[src/rtl/button_input_controller_pkg.sv]
// -----------------------------------------------------------------------------
// button_input_controller_pkg
// Shared project definitions for the button input controller:
//   - default debounce / timeout lengths
//   - button vector and key code widths
//   - controller FSM state encoding
//   - lowest_index(): priority encoder used to pick one of several
//     simultaneous presses (lowest bit wins)
// -----------------------------------------------------------------------------
package button_input_controller_pkg;

    localparam int DEFAULT_DEBOUNCE_CYCLES = 16;
    localparam int DEFAULT_TIMEOUT_CYCLES  = 1024;

    localparam int NUM_BTN = 8;
    localparam int KEY_W   = 3;

    typedef enum logic [1:0] {
        IDLE = 2'd0,
        REQ  = 2'd1,
        GAP  = 2'd2
    } state_t;

    // Index of the lowest set bit; 0 when the vector is empty.
    function automatic logic [KEY_W-1:0] lowest_index(input logic [NUM_BTN-1:0] vec);
        logic [KEY_W-1:0] idx;
        idx = '0;
        for (int i = NUM_BTN - 1; i >= 0; i--) begin
            if (vec[i]) begin
                idx = KEY_W'(i);
            end
        end
        return idx;
    endfunction

endpackage

[src/rtl/button_input_controller_if.sv]
// -----------------------------------------------------------------------------
// button_input_controller_if
// Bundles the button inputs, the LED sequencer handshake and the key report
// outputs of the button input controller.
//   btn         raw push-buttons (active-high, asynchronous, bouncing)
//   led_end     completion pulse from the LED output sequencer
//   led_on      level request to the LED output sequencer
//   key_valid   one-cycle pulse on an accepted press
//   key_code    index of the accepted button, held until the next press
//   busy        high from acceptance until return to idle
//   timeout_err sticky: the last request ended by timeout
// Modports: master = the controller, slave = buttons / LED sequencer side.
// -----------------------------------------------------------------------------
interface button_input_controller_if;
    import button_input_controller_pkg::*;

    logic [NUM_BTN-1:0] btn;
    logic               led_end;
    logic               led_on;
    logic               key_valid;
    logic [KEY_W-1:0]   key_code;
    logic               busy;
    logic               timeout_err;

    modport master (
        input  btn,
        input  led_end,
        output led_on,
        output key_valid,
        output key_code,
        output busy,
        output timeout_err
    );

    modport slave (
        output btn,
        output led_end,
        input  led_on,
        input  key_valid,
        input  key_code,
        input  busy,
        input  timeout_err
    );

endinterface

[src/rtl/button_input_controller_btn_debouncer.sv]
// -----------------------------------------------------------------------------
// btn_debouncer
// Synchronizes, debounces and edge-detects the raw button vector.
//   clk        system clock
//   reset      asynchronous, active-high
//   btn        raw buttons (asynchronous, bouncing)
//   debounced  debounced button vector
//   rise       one-cycle pulse per bit on a debounced 0->1 transition
// One counter is shared by all bits: any change of the synchronized vector
// restarts it, so the whole vector must be stable for DEBOUNCE_CYCLES cycles
// before the debounced vector follows.
// -----------------------------------------------------------------------------
module btn_debouncer
    import button_input_controller_pkg::*;
#(
    parameter int DEBOUNCE_CYCLES = DEFAULT_DEBOUNCE_CYCLES
) (
    input  logic               clk,
    input  logic               reset,
    input  logic [NUM_BTN-1:0] btn,
    output logic [NUM_BTN-1:0] debounced,
    output logic [NUM_BTN-1:0] rise
);

    localparam int               CNT_W    = $clog2(DEBOUNCE_CYCLES + 1);
    localparam logic [CNT_W-1:0] CNT_DONE = CNT_W'(DEBOUNCE_CYCLES);
    localparam logic [CNT_W-1:0] CNT_LAST = CNT_W'(DEBOUNCE_CYCLES - 1);

    logic [NUM_BTN-1:0] sync1_reg;
    logic [NUM_BTN-1:0] sync2_reg;
    logic [NUM_BTN-1:0] cand_reg;
    logic [NUM_BTN-1:0] deb_reg;
    logic [NUM_BTN-1:0] deb_prev_reg;
    logic [CNT_W-1:0]   cnt_reg;

    always_ff @(posedge clk or posedge reset) begin
        if (reset) begin
            sync1_reg    <= '0;
            sync2_reg    <= '0;
            cand_reg     <= '0;
            deb_reg      <= '0;
            deb_prev_reg <= '0;
            cnt_reg      <= '0;
        end else begin
            sync1_reg    <= btn;
            sync2_reg    <= sync1_reg;
            deb_prev_reg <= deb_reg;
            if (sync2_reg != cand_reg) begin
                // The cycle that just showed the new value is already its
                // first stable cycle, so the restarted count begins at 1.
                cand_reg <= sync2_reg;
                cnt_reg  <= CNT_W'(1);
            end else if (cnt_reg != CNT_DONE) begin
                // Saturates at CNT_DONE; never wraps.
                cnt_reg <= cnt_reg + 1'b1;
                if (cnt_reg == CNT_LAST) begin
                    deb_reg <= cand_reg;
                end
            end
        end
    end

    assign debounced = deb_reg;

    genvar gi;
    generate
        for (gi = 0; gi < NUM_BTN; gi++) begin : g_rise
            assign rise[gi] = deb_reg[gi] & ~deb_prev_reg[gi];
        end
    endgenerate

endmodule

[src/rtl/button_input_controller.sv]
// -----------------------------------------------------------------------------
// button_input_controller
// Accepts debounced button presses and turns each one into a single request
// to the LED output sequencer.
//   clk    system clock
//   reset  asynchronous, active-high
//   bus    button_input_controller_if.master (btn, led_end in;
//          led_on, key_valid, key_code, busy, timeout_err out)
// FSM: IDLE -> REQ on a press; REQ -> GAP on led_end or timeout;
// GAP -> IDLE after one cycle so led_on always has a low phase between
// requests. Presses seen outside IDLE are dropped.
// -----------------------------------------------------------------------------
module button_input_controller
    import button_input_controller_pkg::*;
#(
    parameter int DEBOUNCE_CYCLES = DEFAULT_DEBOUNCE_CYCLES,
    parameter int TIMEOUT_CYCLES  = DEFAULT_TIMEOUT_CYCLES
) (
    input  logic                      clk,
    input  logic                      reset,
    button_input_controller_if.master bus
);

    localparam int               TMR_W    = $clog2(TIMEOUT_CYCLES + 1);
    localparam logic [TMR_W-1:0] TMR_FULL = TMR_W'(TIMEOUT_CYCLES);
    localparam logic [TMR_W-1:0] TMR_LAST = TMR_W'(TIMEOUT_CYCLES - 1);

    logic [NUM_BTN-1:0] debounced;
    logic [NUM_BTN-1:0] rise;
    logic [NUM_BTN-1:0] press_vec;

    state_t           state_reg, state_next;
    logic [TMR_W-1:0] timer_reg, timer_next;
    logic             key_valid_reg, key_valid_next;
    logic [KEY_W-1:0] key_code_reg, key_code_next;
    logic             timeout_err_reg, timeout_err_next;
    logic             led_on;
    logic             busy;

    btn_debouncer #(
        .DEBOUNCE_CYCLES(DEBOUNCE_CYCLES)
    ) u_debouncer (
        .clk       (clk),
        .reset     (reset),
        .btn       (bus.btn),
        .debounced (debounced),
        .rise      (rise)
    );

    // Only bits that are debounced high right now count as presses.
    assign press_vec = rise & debounced;

    always_ff @(posedge clk or posedge reset) begin
        if (reset) begin
            state_reg       <= IDLE;
            timer_reg       <= '0;
            key_valid_reg   <= 1'b0;
            key_code_reg    <= '0;
            timeout_err_reg <= 1'b0;
        end else begin
            state_reg       <= state_next;
            timer_reg       <= timer_next;
            key_valid_reg   <= key_valid_next;
            key_code_reg    <= key_code_next;
            timeout_err_reg <= timeout_err_next;
        end
    end

    always_comb begin
        state_next       = state_reg;
        timer_next       = '0;
        key_valid_next   = 1'b0;
        key_code_next    = key_code_reg;
        timeout_err_next = timeout_err_reg;
        led_on           = 1'b0;
        busy             = 1'b0;

        case (state_reg)
            IDLE: begin
                if (|press_vec) begin
                    key_valid_next   = 1'b1;
                    key_code_next    = lowest_index(press_vec);
                    timeout_err_next = 1'b0;
                    state_next       = REQ;
                end
            end
            REQ: begin
                led_on     = 1'b1;
                busy       = 1'b1;
                timer_next = (timer_reg == TMR_FULL) ? timer_reg : timer_reg + 1'b1;
                // led_end is checked first so it wins over a coinciding timeout.
                if (bus.led_end) begin
                    state_next = GAP;
                end else if (timer_reg >= TMR_LAST) begin
                    timeout_err_next = 1'b1;
                    state_next       = GAP;
                end
            end
            GAP: begin
                busy       = 1'b1;
                state_next = IDLE;
            end
            default: begin
                state_next = IDLE;
            end
        endcase
    end

    assign bus.led_on      = led_on;
    assign bus.busy        = busy;
    assign bus.key_valid   = key_valid_reg;
    assign bus.key_code    = key_code_reg;
    assign bus.timeout_err = timeout_err_reg;

endmodule

[src/flat_wrapper.sv]
// flat-port wrapper written by rule: the top's interface ports become plain ports
module button_input_controller_flat import button_input_controller_pkg::*;
#(
    parameter int DEBOUNCE_CYCLES = DEFAULT_DEBOUNCE_CYCLES,
    parameter int TIMEOUT_CYCLES  = DEFAULT_TIMEOUT_CYCLES
)
  (clk, reset, bus_btn, bus_led_end, bus_led_on, bus_key_valid, bus_key_code, bus_busy, bus_timeout_err);
  button_input_controller_if bus_i ();
  input  logic clk;
  input  logic reset;
  input wire logic [$bits(bus_i.btn)-1:0] bus_btn;
  input wire logic [$bits(bus_i.led_end)-1:0] bus_led_end;
  output wire logic [$bits(bus_i.led_on)-1:0] bus_led_on;
  output wire logic [$bits(bus_i.key_valid)-1:0] bus_key_valid;
  output wire logic [$bits(bus_i.key_code)-1:0] bus_key_code;
  output wire logic [$bits(bus_i.busy)-1:0] bus_busy;
  output wire logic [$bits(bus_i.timeout_err)-1:0] bus_timeout_err;
  assign bus_i.btn = bus_btn;
  assign bus_i.led_end = bus_led_end;
  assign bus_led_on = bus_i.led_on;
  assign bus_key_valid = bus_i.key_valid;
  assign bus_key_code = bus_i.key_code;
  assign bus_busy = bus_i.busy;
  assign bus_timeout_err = bus_i.timeout_err;
  button_input_controller #(.DEBOUNCE_CYCLES(DEBOUNCE_CYCLES), .TIMEOUT_CYCLES(TIMEOUT_CYCLES)) u_core (.clk(clk), .reset(reset), .bus(bus_i));
endmodule
[config.mk]
export PLATFORM = asap7
export DESIGN_NAME = button_input_controller_flat
export DESIGN_NICKNAME = d
export VERILOG_FILES = /design/src/rtl/button_input_controller_pkg.sv /design/src/rtl/button_input_controller_if.sv /design/src/rtl/button_input_controller_btn_debouncer.sv /design/src/rtl/button_input_controller.sv /design/src/flat_wrapper.sv
export SDC_FILE = /design/constraint.sdc
export NUM_CORES = 1
export LEC_CHECK = 0
export BUFFER_PORTS_ARGS = -buffer_cell BUFx4_ASAP7_75t_R
export CORE_AREA = 1 1 10.2 10.4
export CORNER = BC
export DETAILED_ROUTE_END_ITERATION = 8
export DIE_AREA = 0 0 11.2 11.4
export PLACE_DENSITY_LB_ADDON = 0.08
export SLEW_MARGIN = 20
export SYNTH_ARGS = -nofsm -noshare
export SYNTH_HDL_FRONTEND = slang
export SYNTH_SLANG_ARGS = --single-unit
[constraint.sdc]
# times in ps, capacitances in fF
create_clock -name clk -period 250 [get_ports clk]
set_clock_uncertainty 20 [all_clocks]
set_input_delay 50 -clock clk [delete_from_list [all_inputs] [get_ports clk]]
set_output_delay 50 -clock clk [all_outputs]
set_load 1 [all_outputs]
==> results.md, run 1 <==
- H-tree Lvls: 3
- DRT Pass-1 Iters: 2
- Die width: 11.2 um
- Finish-stage setup viols: 0
- GR M4 Demand/Resource: 2.13%
- Cells after Synth: 209
- Mean Syn Cell Area: 0.178 um2
- Static Leak: 22.2 nW
- Synth area leaders: DFFASRHQNx1 64%, INVx1 4.6%, NAND2x1 4.0%
- Hold Path Class: input port to flip-flop
- Flop2flop setup slack: 20 ps
- Yosys reg bits: 63
- Main synth FF type: DFFASRHQNx1
- Fin crit share: 93.2%
- Seq/Total Area, Yosys: 64.4%
- CTS Buf Count: 9
- Routability congestion estimate: 0.518
- Top-count cell post-synth: DFFASRHQNx1
- Hold Violations, Final: 0
- Setup TNS: 0 ps
- # rows: 34
- Hold path depth: 2
- Max Cap Viol: 0
- CTS Sinks: 63
- Clk Latency, worst-skew pair: 44 ps
- GR Util M2: 11.3%
- Comb pwr share: 6.9%
- Kind of end point of the critical path: primary output
- Critical Path RT: 180 ps
- CTS clk-pin slew, worst paths: 23 ps
- Largest net degree at the start of global routing: 27
- CTS Hold Buffers Added: 17
- CTS-repair resized insts: 0
- Worst R2R Path Depth: 5
- Worst hold path endpoint: u_core.state_reg[1]$_DFFE_PP0P_
- Synth cell types: 30
- Cell area power density: 12600 mW/mm2
- Delay-heaviest family, CP: flip-flops
- CTS tree: built
- Final antenna-violating net count: 0
- Total global routing overflow: 0
- Unrepaired setup endpoints after global routing: no
- Outcome: complete, no violations
- Largest area contributor in the netlist: DFFASRHQNx1
- Clock buffer depth: 2
- Post-DP HPWL: 337 um
- Worst setup margin: 17.0 ps
- M4 WL: 37 um
- Simple-gate share of the synthesized area: 15.0%
- Largest family of logic cells by synthesized area: simple AND/OR/NAND/NOR gates
- Root Buffer: BUFx2
- Minimum clock period: 233 ps
- YS warnings: 1
- Area grow syn2layout: 26.2%
- Adder-Cell Fraction of Synth Area: 0%
- Sequential power share: 43.2%
- FMAX: 4290 MHz
- Max_slew headroom: 81.3%
- Io pins: 18
- Total track usage: 5.10%
- HP Start: bus_led_end
- M3 WL: 224 um
- Commonest cells post-synth: 63 x DFFASRHQNx1, 39 x INVx1, 17 x NAND2x1, 14 x AND3x1, 12 x OA21x2
- Vias in the first global route: 1949
- Slowest-stage cell, CP: DFFASRHQNx1
- WL/cell: 1.20 um
- DRC violations left: 0
- CP Class: flip-flop to primary output
- Area fraction in compound gates after synthesis: 10.1%
- DRT M2 WL: 194 um
- CP cell instances: INVx1, AND2x2, BUFx4
- Floorplan core area: 83.8 um2
- Synth top area share: 64.4%
- Crit path DAT: 163 ps
- Slew @ Worst Pin: 59.9 ps
- Via count: 2053
- Number of diodes: 0
- Share of power burned in the clock network: 49.8%
- Max incr delay on CP: 50 ps
- Die area: 128 um2
- Switching portion of total power: 26.9%
- Post-Route WL: 471 um
- Routing usage on M3: 9.45%
- Share of layout cells above drive strength 1: 30.7%
- First-pass GRT wire length: 828 um
- Pint: 0.430 mW
- Critical path buffers and inverters: 2
- Port bufs: 17
- Max reg flops: 11
- Worst-path maximum fanout: 14
- CP Launch Type: flip-flop
- Nets: 329
- Initial DRC Count: 36
- FF/Latch Area: 23.9 um2
- Reg2reg end: u_core.timer_reg[8]$_DFFE_PP0P_
- Fill cells: 474
- Max Slew Vio Count: 0
- Postcts setup bufs: 0
- XOR/XNOR Fraction of Synth Area: 5.19%
- Async SR Flop Fraction: 100%
- Psw: 0.158 mW
- Die H: 11.4 um
- Top Usage Layer GRT: M2
- Area of the multi-input gates: 11.2 um2
- DR vias/cell: 5.25
- Initial Utilization: 44.3%
- Syn Std Cell Area: 37.1 um2
- Reg-to-reg startpoint: u_core.timer_reg[2]$_DFFE_PP0P_
- Worst ir drop on vdd: 3.23 mV
- Pre-CTS WS: 24.6 ps
==> kinds of logic after synthesis <==
kind of cell | count (synthesis)
XOR/XNOR | 12
AND/OR/NAND/NOR | 59
flip-flops | 63
AO/OA/AOI/OAI | 32
other | 1
buffers and inverters | 42
==> metal layers <==
layer | part of all wire [%] | vias up
M4 | 7.9 | 15
M5 | 3.0 | 0
M2 | 41 | 1137
M6 | 0 | 0
M3 | 48 | 74
M7 | 0 | -
M1 | - | 827
==> per-stage QoR <==
| stage | cell area, um2 | cells | utilization [%] | hold WS, ps | total power, mW |
|---|---|---|---|---|---|
| 6_report | 46.8 | 391 | 55.9 | 3.98 | 0.588 |
| 5_1_grt | 46.8 | 391 | 55.9 | 0.483 | 0.608 |
| 4_1_cts | 46.8 | 391 | 55.9 | 2.92 | 0.593 |
| 3_5_place_dp | 43.8 | 358 | 52.3 | 11.3 | 0.297 |
| 3_3_place_gp | 43.8 | 358 | 52.3 | 10.9 | 0.297 |
| 2_1_floorplan | 39.8 | 271 | - | 10.8 | 0.288 |
==> worst max-delay path by stage <==
stage,slack (ps),to,from,depth (start not counted)
after floorplan,28,u_core.timer_reg[8]$_DFFE_PP0P_,u_core.timer_reg[1]$_DFFE_PP0P_,5
after global placement,26,u_core.timer_reg[8]$_DFFE_PP0P_,u_core.timer_reg[2]$_DFFE_PP0P_,5
after detailed placement,25,u_core.timer_reg[8]$_DFFE_PP0P_,u_core.timer_reg[2]$_DFFE_PP0P_,5
after CTS,15,bus_led_on,u_core.state_reg[0]$_DFFE_PP0P_,3
after global routing,7,bus_led_on,u_core.state_reg[0]$_DFFE_PP0P_,3
final,17,bus_led_on,u_core.state_reg[0]$_DFFE_PP0P_,3
==> power groups by stage <==
stage	Clock, mW	Combinational, mW	Sequential, mW
global placement	0	0.0348	0.262
finish	0.293	0.0407	0.254
detailed placement	0	0.0351	0.262
floorplan	0	0.0258	0.262
CTS	0.298	0.0407	0.254
global route	0.310	0.0434	0.255
==> layout make-up <==
cell class                 instances  share of cell area (%)
clock buffer                      15                    3.67
clock inverter                     1                   0.156
inverter                          39                    3.67
multi-input combinational        103                    24.0
sequential                        63                    51.0
tap                               68                    4.23
tie                               63                    5.88
timing repair buffer              39                    7.41
==> cells in the final DEF (no fill, tap or decap), types with 2 or more instances in the layout <==
| cell | instances |
|---|---|
| AND2x2 | 6 |
| AND3x1 | 14 |
| AND4x1 | 5 |
| AO22x1 | 4 |
| AO32x1 | 2 |
| AOI21x1 | 5 |
| BUFx12 | 2 |
| BUFx2 | 27 |
| BUFx3 | 4 |
| BUFx4 | 17 |
| BUFx8 | 3 |
| DFFASRHQNx1 | 63 |
| INVx1 | 38 |
| NAND2x1 | 17 |
| OA21x2 | 12 |
| OAI21x1 | 5 |
| OR2x2 | 3 |
| OR2x4 | 3 |
| OR3x1 | 3 |
| OR5x1 | 2 |
| TIEHIx1 | 63 |
| XNOR2x2 | 8 |
| XOR2x2 | 4 |
Power figures use the tool's default switching activity.
==> run 2, diff against run 1 <==
--- a/config.mk
+++ b/config.mk
@@ -11,6 +11,7 @@
 export DETAILED_ROUTE_END_ITERATION = 8
 export DIE_AREA = 0 0 11.2 11.4
 export PLACE_DENSITY_LB_ADDON = 0.08
+export RECOVER_POWER = 25
 export SLEW_MARGIN = 20
 export SYNTH_ARGS = -nofsm -noshare
 export SYNTH_HDL_FRONTEND = slang
==> run 2 against run 1 <==
Compared with the run above: setup slack stayed put; maximum frequency stayed put; count of clock-buffer cells in the layout stayed put; critical path depth stayed put; power hardly changed; cell area hardly changed; combinational power hardly changed; routed wire length stayed put; register-to-register slack hardly changed; die area stayed put; first-iteration DRC count stayed put; largest cell class unchanged.
==> results.md, run 2 (synthesis gave the netlist of run 1 again) <==
- Outcome: complete, no violations
- Minimum clock period: 233 ps
- Total track usage: 5.10%
- Post-DP HPWL: 337 um
- Hold Violations, Final: 0
- DRT Pass-1 Iters: 2
- WL/cell: 1.20 um
- Finish-stage setup viols: 0
- Fill cells: 475
- First-pass GRT wire length: 828 um
- Floorplan core area: 83.8 um2
- FMAX: 4290 MHz
- Critical Path RT: 180 ps
- Die H: 11.4 um
- Worst-path maximum fanout: 14
- Initial Utilization: 44.3%
- Kind of end point of the critical path: primary output
- Slew @ Worst Pin: 116 ps
- Unrepaired setup endpoints after global routing: no
- Die width: 11.2 um
- Max reg flops: 11
- Worst ir drop on vdd: 3.23 mV
- Io pins: 18
- Crit path DAT: 163 ps
- Vias in the first global route: 1949
- Root Buffer: BUFx2
- Setup TNS: 0 ps
- CP Class: flip-flop to primary output
- CTS Sinks: 63
- Routability congestion estimate: 0.518
- Max Cap Viol: 0
- CTS Buf Count: 9
- Postcts setup bufs: 0
- Worst setup margin: 17.0 ps
- Area grow syn2layout: 26.2%
- Max_slew headroom: 63.7%
- Clk Latency, worst-skew pair: 44 ps
- Largest net degree at the start of global routing: 27
- Via count: 2053
- Post-Route WL: 471 um
- Total global routing overflow: 0
- Most frequent cells in the layout: 63 x DFFASRHQNx1, 63 x TIEHIx1, 39 x INVx1
- Number of diodes: 0
- H-tree Lvls: 3
- Initial DRC Count: 36
- Die area: 128 um2
- Share of layout cells above drive strength 1: 30.3%
- DR vias/cell: 5.25
- CTS tree: built
- Final antenna-violating net count: 0
- CP Launch Type: flip-flop
- Post-layout util: 55.9%
- Fin crit share: 93.2%
- Cell area power density: 12600 mW/mm2
- # rows: 34
- Port bufs: 17
- Nets: 329
- Pre-CTS WS: 24.6 ps
- CTS clk-pin slew, worst paths: 23 ps
- Hold Path Class: input port to flip-flop
- Clock buffer depth: 2
- Static Leak: 22.2 nW
- Max Slew Vio Count: 0
- DRC violations left: 0
run 2: layout make-up:
cell class	instances	area, um2	share of cell area (%)
clock inverters	1	0.0729	0.156
well taps	68	1.98	4.23
clock buffers	15	1.72	3.67
inverters	39	1.71	3.64
multi-input cells	103	11.2	24.0
repair buffers	39	3.47	7.41
tie cells	63	2.76	5.88
flip-flops and latches	63	23.9	51.0
run 2: layer usage:
metal | vias to the layer above | global-route usage, % | wire, um
M7 | - | 0 | 0
M6 | 0 | 0 | 0
M5 | 0 | 2.45 | 14
M4 | 15 | 2.13 | 37
M3 | 74 | 9.45 | 224
M2 | 1137 | 11.3 | 194
M1 | 827 | - | -
run 2: worst max-delay path, cell delays in order (launching register included):
cell	delay, ps
DFFASRHQNx1	50
INVx1	12
AND2x2	30
BUFx4	26
run 2: worst paths after layout:
kind | start | endpoint | slack, ps | depth (start not counted)
hold / removal | bus_led_end | u_core.state_reg[1]$_DFFE_PP0P_ | 4 | 2
setup reg to reg | u_core.timer_reg[2]$_DFFE_PP0P_ | u_core.timer_reg[8]$_DFFE_PP0P_ | 20 | 5
setup / recovery | u_core.state_reg[0]$_DFFE_PP0P_ | bus_led_on | 17 | 3
min in group asynchronous | reset | u_core.u_debouncer.sync1_reg[0]$_DFF_PP0_ | 28 | 3
max in group asynchronous | reset | u_core.u_debouncer.deb_prev_reg[0]$_DFF_PP0_ | 115 | 4
hold reg to reg | u_core.u_debouncer.sync1_reg[4]$_DFF_PP0_ | u_core.u_debouncer.sync2_reg[4]$_DFF_PP0_ | 9 | 1
run 2: through the flow:
step                      total power [mW]  instance area, um2  instances  hold slack [ps]
final                                0.588                46.8        391             3.98
after global routing                 0.608                46.8        391            0.483
after CTS                            0.593                46.8        391             2.92
after detailed placement             0.297                43.8        358             11.3
after global placement               0.297                43.8        358             10.9
after floorplan                      0.288                39.8        271             10.8
run 2: what timing repair did:
item | in CTS | in global routing
endpoints found under the setup margin | 0 | 0
hold buffers | 17 | 0
hold endpoints to repair | 15 | 0
gates resized for setup | 0 | 0
run 2: report_power, final:
| group | internal, mW | leakage, nW | switching [mW] |
|---|---|---|---|
| clock network | 0.162 | 1.40 | 0.131 |
| logic | 0.0185 | 14.0 | 0.0221 |
| registers | 0.250 | 6.79 | 0.00478 |
==> run 3, diff against run 2 <==
--- a/config.mk
+++ b/config.mk
@@ -5,11 +5,12 @@
 export SDC_FILE = /design/constraint.sdc
 export NUM_CORES = 1
 export LEC_CHECK = 0
+export ABC_AREA = 1
 export BUFFER_PORTS_ARGS = -buffer_cell BUFx4_ASAP7_75t_R
-export CORE_AREA = 1 1 10.2 10.4
+export CORE_AREA = 1 1 11 11.2
 export CORNER = BC
 export DETAILED_ROUTE_END_ITERATION = 8
-export DIE_AREA = 0 0 11.2 11.4
+export DIE_AREA = 0 0 12 12.2
 export PLACE_DENSITY_LB_ADDON = 0.08
 export RECOVER_POWER = 25
 export SLEW_MARGIN = 20
==> run 3 against run 2 <==
Compared with the run above: global-route usage is 0.16 points higher; maximum frequency grew 1.8%; critical path type unchanged; synthesized area increased by 18%.
==> results.md, run 3 <==
- Unrepaired setup endpoints after global routing: no
- Top-count cell post-synth: DFFASRHQNx1
- Yosys reg bits: 63
- Post-Route WL: 560 um
- Finished Cell Area: 53.4 um2
- Largest area contributor in the netlist: DFFASRHQNx1
- Hold_ws: 7.97 ps
- Fill cells: 544
- CTS clk-pin slew, worst paths: 25 ps
- Post-DP HPWL: 414 um
- CTS tree: built
- Initial DRC Count: 36
- Post-Place Cells: 426
- Number of diodes: 0
- CP Launch Type: flip-flop
- Port bufs: 17
- Seq/Total Area, Yosys: 54.7%
- Max Slew Vio Count: 0
- Via count: 2360
- Reg2reg end: u_core.u_debouncer.debounced[0]$_DFFE_PP0P_
- Final antenna-violating net count: 0
- Slowest-stage cell, CP: DFFASRHQNx1
- Synth cell types: 29
- Clock buffer depth: 2
- H-tree Lvls: 3
- Main synth FF type: DFFASRHQNx1
- Async SR Flop Fraction: 100%
- CP Class: flip-flop to primary output
- Flop2flop setup slack: 49 ps
- CTS Hold Buffers Added: 18
- Die area: 146 um2
- Clk Latency, worst-skew pair: 46 ps
- Most frequent cells in the layout: 63 x DFFASRHQNx1, 63 x TIEHIx1, 54 x INVx1
- Worst R2R Path Depth: 7
- Switching portion of total power: 29.6%
- Cells after Synth: 273
- Max reg flops: 11
- DRT Pass-1 Iters: 2
- Cell area power density: 11400 mW/mm2
- CP cell instances: INVx1, NOR2x1, BUFx4
- Outcome: complete, no violations
- Kind of end point of the critical path: primary output
- Pint: 0.428 mW
- Sequential power share: 42.3%
- Syn Std Cell Area: 43.7 um2
- Routability congestion estimate: 0.516
- CTS Buf Count: 9
- Slew @ Worst Pin: 123 ps
- Fin crit share: 91.5%
- Max_slew headroom: 61.7%
- Max Cap Viol: 0
- Total track usage: 5.27%
- Reg-to-reg startpoint: u_core.u_debouncer.cnt_reg[0]$_DFFE_PP0P_
- Critical Path RT: 180 ps
- Max incr delay on CP: 49 ps
- CTS-repair resized insts: 0
- DRC violations left: 0
- # rows: 37
- Comb pwr share: 9.1%
- Worst hold path endpoint: u_core.u_debouncer.sync2_reg[1]$_DFF_PP0_
- Root Buffer: BUFx2
- Synth top area share: 54.7%
- Floorplan core area: 99.3 um2
- HP Start: u_core.u_debouncer.sync1_reg[1]$_DFF_PP0_
- Mean Syn Cell Area: 0.160 um2
- Commonest cells post-synth: 63 x DFFASRHQNx1, 54 x INVx1, 27 x NAND2x1, 16 x NOR2x1, 16 x OAI21x1
- Placement Cell Area: 50.4 um2
- Finish-stage setup viols: 0
- DR vias/cell: 5.13
- Area grow syn2layout: 22.3%
- FMAX: 4370 MHz
- Io pins: 18
- Worst-path maximum fanout: 9
- Die width: 12 um
- WL/cell: 1.22 um
- Static Leak: 25.4 nW
- Hold Path Class: flip-flop to flip-flop
- Synth area leaders: DFFASRHQNx1 55%, INVx1 5.4%, NAND2x1 5.4%
- Setup TNS: 0 ps
- Share of layout cells above drive strength 1: 26.4%
- Nets: 392
- Hold path depth: 1
- Share of power burned in the clock network: 48.6%
- Die H: 12.2 um
- Postcts setup bufs: 0
- CTS Sinks: 63
- Total global routing overflow: 0
- Psw: 0.180 mW
- Hold Violations, Final: 0
- Minimum clock period: 229 ps
- YS warnings: 1
- Worst ir drop on vdd: 3.36 mV
- Vias in the first global route: 2299
- Crit path DAT: 159 ps
- Initial Utilization: 44.0%
- First-pass GRT wire length: 1010 um
- Largest net degree at the start of global routing: 46
- Final Non-Filler Cells: 460
## run 3: cell types whose count changed after synthesis, moves of 6 or more
cell     delta
INVx1      +15
NOR2x1     +15
NAND2x2    +12
OAI21x1    +11
NAND2x1    +10
OA21x2     -10
NAND3x1     +8
XOR2x1      +8
INVx3       +6
NOR2x2      +6
## run 3: routing by layer
| layer | global-route usage, % | routed length [um] |
|---|---|---|
| M6 | 0 | 0 |
| M4 | 1.63 | 30 |
| M5 | 2.39 | 19 |
| M7 | 0 | 0 |
| M3 | 10.3 | 272 |
| M2 | 11.7 | 238 |
## run 3: power groups by stage
stage,Clock (mW),Combinational [mW],Sequential [mW]
after floorplan,0,0.0400,0.265
after global placement,0,0.0489,0.265
after detailed placement,0,0.0490,0.265
after CTS,0.299,0.0550,0.257
after global routing,0.313,0.0583,0.258
final,0.295,0.0550,0.257
## run 3: cell families after synthesis
group / Yosys count / synth area share, %
buffers and inverters: 67 / 7.81
other: 1 / 0.100
and+or+nand+nor: 92 / 22.5
AOI/OAI and AO/OA: 34 / 8.78
DFF: 63 / 54.7
xor gates and xnor gates: 16 / 6.14
## run 3: worst max path at each step
stage,startpoint,end
final,u_core.state_reg[1]$_DFFE_PP0P_,bus_led_on
after global placement,u_core.u_debouncer.cnt_reg[0]$_DFFE_PP0P_,u_core.u_debouncer.debounced[2]$_DFFE_PP0P_
after detailed placement,u_core.u_debouncer.cnt_reg[0]$_DFFE_PP0P_,u_core.u_debouncer.debounced[0]$_DFFE_PP0P_
after global routing,u_core.state_reg[1]$_DFFE_PP0P_,bus_led_on
after CTS,u_core.state_reg[1]$_DFFE_PP0P_,bus_led_on
after floorplan,u_core.u_debouncer.cnt_reg[0]$_DFFE_PP0P_,u_core.u_debouncer.debounced[0]$_DFFE_PP0P_
## run 3: per-stage QoR
step / total power [mW] / setup slack (ps) / util (%)
after global routing: 0.629 / 11.2 / 53.8
after floorplan: 0.305 / 62.8 / -
final: 0.607 / 21.2 / 53.8
after CTS: 0.612 / 18.1 / 53.8
after detailed placement: 0.314 / 55.2 / 50.7
after global placement: 0.314 / 57.8 / 50.7
## run 3: cell type report
cell class                 count  area [um2]  area share (%)
clock buffer                  13        1.53            2.86
clock inverter                 3       0.248           0.464
inverter                      65        3.22            6.03
multi-input combinational    142        16.4            30.6
sequential                    63        23.9            44.7
tap                           74        2.16            4.04
tie                           63        2.76            5.16
timing repair buffer          37        3.28            6.14
## run 3: critical path, delay by kind of cell, from the launching register on
kind | cells | cell delay, ps
DFF | 1 | 49
buffers and inverters | 2 | 41
and+or+nand+nor | 1 | 23
